$ cat src/rtl/if_pkg.sv
// rtl/if_pkg.sv - shared defaults, fetch-queue entry type and width helpers for the fetch unit
package if_pkg;
    localparam int ADDR_W_DEFAULT  = 32;
    localparam int INSTR_W_DEFAULT = 32;
    localparam logic [ADDR_W_DEFAULT-1:0] RESET_PC_DEFAULT = '0;

    typedef struct packed {
        logic [ADDR_W_DEFAULT-1:0]  pc;
        logic [INSTR_W_DEFAULT-1:0] instr;
    } fq_entry_t;

    function automatic int pc_step(input int instr_w);
        return instr_w / 8;
    endfunction

    // Counts must represent 0..depth inclusive.
    function automatic int cnt_w(input int depth);
        return $clog2(depth + 1);
    endfunction
endpackage

$ cat src/rtl/if_fetch_unit_if.sv
// rtl/if_fetch_unit_if.sv - redirect, instruction-memory and decode-side signals of the fetch unit
interface if_fetch_unit_if
    import if_pkg::*;
#(
    parameter int ADDR_W  = ADDR_W_DEFAULT,
    parameter int INSTR_W = INSTR_W_DEFAULT
);
    logic               redirect_valid;
    logic [ADDR_W-1:0]  redirect_pc;
    logic               imem_req_valid;
    logic               imem_req_ready;
    logic [ADDR_W-1:0]  imem_req_addr;
    logic               imem_rsp_valid;
    logic [INSTR_W-1:0] imem_rsp_data;
    logic               out_valid;
    logic               out_ready;
    logic [INSTR_W-1:0] out_instr;
    logic [ADDR_W-1:0]  out_pc;
    logic [ADDR_W-1:0]  out_pc4;

    modport master (
        input  redirect_valid, redirect_pc, imem_req_ready, imem_rsp_valid, imem_rsp_data, out_ready,
        output imem_req_valid, imem_req_addr, out_valid, out_instr, out_pc, out_pc4
    );

    modport slave (
        output redirect_valid, redirect_pc, imem_req_ready, imem_rsp_valid, imem_rsp_data, out_ready,
        input  imem_req_valid, imem_req_addr, out_valid, out_instr, out_pc, out_pc4
    );
endinterface

$ cat src/rtl/if_fetch_fifo.sv
// rtl/if_fetch_fifo.sv - synchronous FIFO with flush, used for the fetch queue and in-flight PC tracking
module if_fetch_fifo
    import if_pkg::*;
#(
    parameter type entry_t = fq_entry_t,
    parameter int  DEPTH   = 2,
    parameter int  CNT_W   = cnt_w(DEPTH)
) (
    input  logic             clk,
    input  logic             rst,
    input  logic             flush,
    input  logic             push,
    input  entry_t           push_data,
    input  logic             pop,
    output entry_t           head,
    output logic [CNT_W-1:0] count,
    output logic             full,
    output logic             empty
);
    localparam int PTR_W = $clog2(DEPTH);

    entry_t           mem [DEPTH];
    logic [PTR_W:0]   wr_ptr;
    logic [PTR_W:0]   rd_ptr;
    logic             do_push;
    logic             do_pop;

    assign empty   = (wr_ptr == rd_ptr);
    assign full    = (wr_ptr[PTR_W] != rd_ptr[PTR_W]) &&
                     (wr_ptr[PTR_W-1:0] == rd_ptr[PTR_W-1:0]);
    assign count   = CNT_W'(wr_ptr - rd_ptr);
    assign head    = mem[rd_ptr[PTR_W-1:0]];
    assign do_pop  = pop && !empty;
    // A push into a full FIFO is accepted when the head leaves in the same cycle.
    assign do_push = push && (!full || do_pop);

    always_ff @(posedge clk or posedge rst) begin
        if (rst) begin
            wr_ptr <= '0;
            rd_ptr <= '0;
        end else if (flush) begin
            wr_ptr <= '0;
            rd_ptr <= '0;
        end else begin
            if (do_push) wr_ptr <= wr_ptr + (PTR_W + 1)'(1);
            if (do_pop)  rd_ptr <= rd_ptr + (PTR_W + 1)'(1);
        end
    end

    always_ff @(posedge clk) begin
        if (do_push && !flush) mem[wr_ptr[PTR_W-1:0]] <= push_data;
    end
endmodule

$ cat src/rtl/if_fetch_unit.sv
// rtl/if_fetch_unit.sv - instruction fetch: PC, in-order memory requests, fetch queue towards decode
// Optional IF_PERF_CNT_EN adds perf_fetched / perf_dropped counters.
module if_fetch_unit
    import if_pkg::*;
#(
    parameter int                ADDR_W   = ADDR_W_DEFAULT,
    parameter int                INSTR_W  = INSTR_W_DEFAULT,
    parameter logic [ADDR_W-1:0] RESET_PC = ADDR_W'(RESET_PC_DEFAULT),
    parameter int                FQ_DEPTH = 2
) (
    input  logic            clk,
    input  logic            rst,
    if_fetch_unit_if.master bus
`ifdef IF_PERF_CNT_EN
    ,
    output logic [31:0]     perf_fetched,
    output logic [31:0]     perf_dropped
`endif
);
    localparam int                CNT_W   = cnt_w(FQ_DEPTH);
    localparam logic [ADDR_W-1:0] PC_STEP = ADDR_W'(pc_step(INSTR_W));

    typedef logic [ADDR_W-1:0] addr_t;
    typedef struct packed {
        logic [ADDR_W-1:0]  pc;
        logic [INSTR_W-1:0] instr;
    } entry_t;

    addr_t            pc;
    logic [CNT_W-1:0] pending;
    logic [CNT_W-1:0] drop;
    logic [CNT_W-1:0] fq_count;
    logic [CNT_W-1:0] pcq_count;
    logic             fq_full, fq_empty, pcq_full, pcq_empty;
    entry_t           fq_head;
    entry_t           fq_push_data;
    addr_t            pcq_head;
    logic             pop_req, pop, req_fire, rsp_keep, rsp_drop, credit_ok;
    logic [CNT_W:0]   occupancy;
    logic [CNT_W:0]   limit;
    logic             unused_fifo_status;

    assign pop_req   = bus.out_valid && bus.out_ready;
    assign pop       = pop_req && !bus.redirect_valid;
    // Queue slots plus in-flight requests form the credit pool; a pop this cycle frees one slot.
    assign occupancy = {1'b0, fq_count} + {1'b0, pending};
    assign limit     = (CNT_W + 1)'(FQ_DEPTH) + {{CNT_W{1'b0}}, pop_req};
    assign credit_ok = occupancy < limit;

    assign bus.imem_req_valid = !rst && !bus.redirect_valid && credit_ok;
    assign bus.imem_req_addr  = pc;
    assign req_fire           = bus.imem_req_valid && bus.imem_req_ready;

    assign rsp_keep     = bus.imem_rsp_valid && (drop == '0) && !bus.redirect_valid;
    assign rsp_drop     = bus.imem_rsp_valid && !rsp_keep;
    assign fq_push_data = '{pc: pcq_head, instr: bus.imem_rsp_data};

    assign bus.out_valid = !fq_empty;
    assign bus.out_instr = fq_empty ? '0 : fq_head.instr;
    assign bus.out_pc    = fq_empty ? '0 : fq_head.pc;
    assign bus.out_pc4   = fq_empty ? '0 : fq_head.pc + PC_STEP;

    always_ff @(posedge clk or posedge rst) begin
        if (rst) begin
            pc      <= RESET_PC;
            pending <= '0;
            drop    <= '0;
        end else if (bus.redirect_valid) begin
            // Everything still outstanding after this cycle's response belongs to the old path.
            pc      <= bus.redirect_pc;
            pending <= pending - CNT_W'(bus.imem_rsp_valid);
            drop    <= pending - CNT_W'(bus.imem_rsp_valid);
        end else begin
            if (req_fire) pc <= pc + PC_STEP;
            pending <= pending + CNT_W'(req_fire) - CNT_W'(bus.imem_rsp_valid);
            if (rsp_drop) drop <= drop - CNT_W'(1);
        end
    end

    if_fetch_fifo #(
        .entry_t (addr_t),
        .DEPTH   (FQ_DEPTH)
    ) u_pc_fifo (
        .clk       (clk),
        .rst       (rst),
        .flush     (bus.redirect_valid),
        .push      (req_fire),
        .push_data (pc),
        .pop       (rsp_keep),
        .head      (pcq_head),
        .count     (pcq_count),
        .full      (pcq_full),
        .empty     (pcq_empty)
    );

    if_fetch_fifo #(
        .entry_t (entry_t),
        .DEPTH   (FQ_DEPTH)
    ) u_fetch_queue (
        .clk       (clk),
        .rst       (rst),
        .flush     (bus.redirect_valid),
        .push      (rsp_keep),
        .push_data (fq_push_data),
        .pop       (pop),
        .head      (fq_head),
        .count     (fq_count),
        .full      (fq_full),
        .empty     (fq_empty)
    );

    assign unused_fifo_status = &{1'b0, pcq_count, pcq_full, pcq_empty, fq_full};

`ifdef IF_PERF_CNT_EN
    always_ff @(posedge clk or posedge rst) begin
        if (rst) begin
            perf_fetched <= '0;
            perf_dropped <= '0;
        end else begin
            if (pop) perf_fetched <= perf_fetched + 32'd1;
            perf_dropped <= perf_dropped + 32'(rsp_drop) +
                            (bus.redirect_valid ? 32'(fq_count) : 32'd0);
        end
    end
`endif
endmodule

$ cat src/flat_wrapper.sv
// flat-port wrapper written by rule: the top's interface ports become plain ports
module if_fetch_unit_flat import if_pkg::*;
#(
    parameter int                ADDR_W   = ADDR_W_DEFAULT,
    parameter int                INSTR_W  = INSTR_W_DEFAULT,
    parameter logic [ADDR_W-1:0] RESET_PC = ADDR_W'(RESET_PC_DEFAULT),
    parameter int                FQ_DEPTH = 2
)
  (clk, rst, bus_redirect_valid, bus_redirect_pc, bus_imem_req_ready, bus_imem_rsp_valid, bus_imem_rsp_data, bus_out_ready, bus_imem_req_valid, bus_imem_req_addr, bus_out_valid, bus_out_instr, bus_out_pc, bus_out_pc4);
  if_fetch_unit_if #(.ADDR_W(ADDR_W), .INSTR_W(INSTR_W)) bus_i ();
  input  logic clk;
  input  logic rst;
  input wire logic [$bits(bus_i.redirect_valid)-1:0] bus_redirect_valid;
  input wire logic [$bits(bus_i.redirect_pc)-1:0] bus_redirect_pc;
  input wire logic [$bits(bus_i.imem_req_ready)-1:0] bus_imem_req_ready;
  input wire logic [$bits(bus_i.imem_rsp_valid)-1:0] bus_imem_rsp_valid;
  input wire logic [$bits(bus_i.imem_rsp_data)-1:0] bus_imem_rsp_data;
  input wire logic [$bits(bus_i.out_ready)-1:0] bus_out_ready;
  output wire logic [$bits(bus_i.imem_req_valid)-1:0] bus_imem_req_valid;
  output wire logic [$bits(bus_i.imem_req_addr)-1:0] bus_imem_req_addr;
  output wire logic [$bits(bus_i.out_valid)-1:0] bus_out_valid;
  output wire logic [$bits(bus_i.out_instr)-1:0] bus_out_instr;
  output wire logic [$bits(bus_i.out_pc)-1:0] bus_out_pc;
  output wire logic [$bits(bus_i.out_pc4)-1:0] bus_out_pc4;
  assign bus_i.redirect_valid = bus_redirect_valid;
  assign bus_i.redirect_pc = bus_redirect_pc;
  assign bus_i.imem_req_ready = bus_imem_req_ready;
  assign bus_i.imem_rsp_valid = bus_imem_rsp_valid;
  assign bus_i.imem_rsp_data = bus_imem_rsp_data;
  assign bus_i.out_ready = bus_out_ready;
  assign bus_imem_req_valid = bus_i.imem_req_valid;
  assign bus_imem_req_addr = bus_i.imem_req_addr;
  assign bus_out_valid = bus_i.out_valid;
  assign bus_out_instr = bus_i.out_instr;
  assign bus_out_pc = bus_i.out_pc;
  assign bus_out_pc4 = bus_i.out_pc4;
  if_fetch_unit #(.ADDR_W(ADDR_W), .INSTR_W(INSTR_W), .RESET_PC(RESET_PC), .FQ_DEPTH(FQ_DEPTH)) u_core (.clk(clk), .rst(rst), .bus(bus_i));
endmodule
$ cat config.mk
export PLATFORM = asap7
export DESIGN_NAME = if_fetch_unit_flat
export DESIGN_NICKNAME = d
export VERILOG_FILES = /design/src/rtl/if_pkg.sv /design/src/rtl/if_fetch_unit_if.sv /design/src/rtl/if_fetch_fifo.sv /design/src/rtl/if_fetch_unit.sv /design/src/flat_wrapper.sv
export SDC_FILE = /design/constraint.sdc
export NUM_CORES = 1
export LEC_CHECK = 0
export BUFFER_PORTS_ARGS = -buffer_cell BUFx2_ASAP7_75t_R
export CAP_MARGIN = 30
export CORE_ASPECT_RATIO = 1.2
export CORE_MARGIN = 1.5
export CORE_UTILIZATION = 25
export CORNER = BC
export DETAILED_ROUTE_END_ITERATION = 8
export PLACE_DENSITY_LB_ADDON = 0.2
export SETUP_SLACK_MARGIN = 15.0
export SLEW_MARGIN = 20
export SYNTH_ARGS = -nofsm -noshare
export SYNTH_HDL_FRONTEND = slang
export SYNTH_SLANG_ARGS = --single-unit
$ cat constraint.sdc
# times in ps, capacitances in fF
create_clock -name clk -period 520 [get_ports clk]
set_input_delay 0 -clock clk [delete_from_list [all_inputs] [get_ports clk]]
set_output_delay 0 -clock clk [all_outputs]
set_load 5 [all_outputs]
==> flow_summary.ini <==
[run_status]
outcome = finished, final reports clean

[clock_tree]
clk_pin_slew_ps = 14
clk_path_buf_depth = 3
clock-root-buffer = BUFx8
cts_tree = built
htreeDepth = 1
cts_made_buffers = 15
cts_setup_buffers = 0
cts_sinks = 236
clk_latency_ps = 64

[setup_path]
slowest_stage = DFFASRHQNx1
crit_top_cell = AND2x2
critical_path_required_ps = 520
r2r_setup_slack_ps = 131
cp_top_family = simple AND/OR/NAND/NOR gates
path_buf_inv = 2
crit_chain = BUFx6f > AND2x2 > AO21x1 > OR5x1 > OR4x1 > XOR2x2 > AND2x2 > BUFx2
crit_type = flop to output pin
endpoint_kind = output pin
crit_arrival_ps = 473
crit_path_start_kind = flop
critPathMaxFanout = 40
critical-path-max-stage-delay_ps = 84

[power_and_ir_drop]
powerDensity_nw_per_um2 = 16400
vdd_drop_max_uv = 3870
internal_power_uw = 2370
p_comb_share_pct = 48.0
p_leak_uw = 0.135
seqPwrFrac_pct = 37.2
p_clk_share_pct = 14.8
swShare_pct = 37.1
p_sw_uw = 1400

[sta]
holdWs_ps = 5.97
setup_tns_ps = 0
finalCritPeriodShare_pct = 91.0
final_max_slew_viol_count = 0
worstMarginPinSlew_ps = 161
slew_headroom_pct = 49.5
max_freq_ghz = 2.11
setup_violations = 0
clock_skew_ps = 6.27
hold_viol_final = 0
grt_setup_unrepaired = no
fin_crit_ps = 473

[cells_and_area]
area_growth_pct = 26.8
n_antenna_cell = 0
final_cell_area_um2 = 230
nets = 2016
final_common_cell = BUFx2
final_cells = 2168
drive_gt1_share_pct = 44.9
layout_common_cells = BUFx2 (560), DFFHQNx1 (192), NOR2x1 (189)

[floorplanning]
coreArea_um2 = 715
die_w_um = 27.6
boundaryPins = 200
die_area_um2 = 896
die_h_um = 32.5
start_util_pct = 25.3
rows = 108

[routing]
vias = 14300
drc = 0
antenna_left = 0
m3_length_mm = 2.11
drtPass1Iterations = 4
wl_m4_um = 325
drt-m2-wl_mm = 2.24
totalWireLength_mm = 4.79
wl_per_cell_um = 2.21
drt_iter0_drc = 272
vias_per_cell = 6.61

[placement]
port_buffers = 199
dp_hpwl_mm = 3.29
place_inst = 1785
place.gp.congestion = 0.529
placed_cell_area_um2 = 198

[grt]
grt_pass1_wl_mm = 7.29
grt_pass1_vias = 13200
gr-total-overflow = 0
grt_max_degree = 64
grtUsageTotal_pct = 6.23

[logic_synthesis]
synth_area_um2 = 181
syn-mean-instance-area_um2 = 0.128
synth-seq-area-share_pct = 40.1
ys_types = 44
syn_inst = 1416
synth_seq_cells = 236
yosysWarnings = 1

[job]
maxCapViolCount = 0

[worst_hold_path]
min_path_type = primary input to flop
-- metrics by stage --
| step | total power [uW] | util, % | worst slack (ps) |
|---|---|---|---|
| global placement | 3120 | 27.6 | 133 |
| CTS | 3800 | 32.1 | 59.1 |
| detailed placement | 3130 | 27.6 | 131 |
| global route | 3910 | 32.1 | 32.7 |
| finish | 3770 | 32.1 | 46.8 |
| floorplan | 2820 | - | 269 |
-- cells by family after synthesis --
kind of cell               count (synthesis)  synth area share, %
DFF                                      236                 40.1
xor gates and xnor gates                  30                 2.68
adders and majority gates                  1               0.0724
other                                      1               0.0241
and+or+nand+nor                          512                 25.5
AOI/OAI and AO/OA                        400                 23.7
buffers and inverters                    236                 7.90
-- worst reg2reg max path, stage by stage, from the launching register on --
cell         delay [ps]
DFFASRHQNx1          86
XNOR2x2              40
AND2x2               18
INVx2                 6
BUFx3                42
NAND2x1              15
AO211x2              20
BUFx3                46
AO22x1               64
BUFx2                14
OR3x1                20
BUFx2                14
-- worst paths after layout --
path	startpoint	end	cells past startpoint
max	u_core.u_fetch_queue.rd_ptr[0]	bus_out_pc4[20]	8
min	bus_redirect_pc[4]	u_core.bus.imem_req_addr[4]	7
min reg2reg	u_core.u_pc_fifo.mem[0][13]	u_core.u_pc_fifo.mem[0][13]	1
max in group asynchronous	rst	u_core.bus.imem_req_addr[7]	6
min in group asynchronous	rst	u_core.u_fetch_queue.rd_ptr[1]	6
max reg2reg	u_core.u_fetch_queue.rd_ptr[0]	u_core.bus.imem_req_addr[11]	11
-- cell usage after synthesis (all sizes together) --
master | instances | share of area, %
DFFHQN | 192 | 31
NOR2 | 191 | 9.2
AO21 | 177 | 8.6
INV | 122 | 3.0
BUF | 114 | 4.9
OA21 | 81 | 4.6
NAND2 | 79 | 3.8
AND2 | 70 | 3.4
OR4 | 54 | 3.0
OA211 | 46 | 3.0
AND3 | 44 | 2.1
DFFASRHQN | 44 | 9.2
OR3 | 41 | 2.0
AOI21 | 40 | 2.6
OR2 | 15 | 0.72
XNOR2 | 15 | 1.4
XOR2 | 15 | 1.3
OAI21 | 14 | 0.90
AO31 | 11 | 1.4
OR5 | 11 | 0.71
AO221 | 8 | 0.64
AO22 | 5 | 0.36
AO32 | 5 | 0.32
OA31 | 5 | 0.60
AND4 | 4 | 0.23
AO211 | 2 | 0.26
AOI211 | 2 | 0.19
AOI22 | 2 | 0.16
NOR3 | 2 | 0.18
AND5 | 1 | 0.064
MAJ | 1 | 0.072
OA22 | 1 | 0.080
OAI22 | 1 | 0.080
TIEHI | 1 | 0.024
-- metal layers --
layer | up-vias | share of wire (%) | GRT usage, %
M7 | - | 0 | 0
M6 | 0 | 0 | 0
M5 | 0 | 2.4 | 1.14
M4 | 110 | 6.8 | 1.34
M3 | 619 | 44 | 11.5
M2 | 7843 | 47 | 16.4
M1 | 5768 | - | -
-- timing repair --
item,4_1_cts,5_1_grt
hold buffers,360,0
gates resized for setup,0,0
hold endpoints to repair,149,0
-- area by class of cell --
| type | count | area (um^2) |
|---|---|---|
| clock buffer | 21 | 5.70 |
| sequential | 236 | 72.7 |
| tie | 44 | 1.92 |
| fill | 3417 | 485 |
| multi-input combinational | 943 | 94.3 |
| inverter | 122 | 5.38 |
| clock inverter | 2 | 0.146 |
| tap | 216 | 6.30 |
| timing repair buffer | 584 | 43.3 |
-- power by group through the flow --
stage          registers [uW]  clock network, uW  logic (uW)
6_report                 1400                559        1810
5_1_grt                  1420                593        1900
4_1_cts                  1400                571        1820
3_5_place_dp             1430                  0        1700
3_3_place_gp             1420                  0        1700
2_1_floorplan            1390                  0        1430
-- sequential cells by signal, indices dropped and copies added, names as in the netlist --
register                     flops
u_core.u_pc_fifo.wr_ptr          2
u_core.u_fetch_queue.mem       128
u_core.u_fetch_queue.wr_ptr      2
u_core.u_fetch_queue.rd_ptr      2
u_core.drop                      2
u_core.u_pc_fifo.mem            64
u_core.pending                   2
u_core.bus.imem_req_addr        32
u_core.u_pc_fifo.rd_ptr          2
No activity file was read; power rests on OpenSTA's default activity.
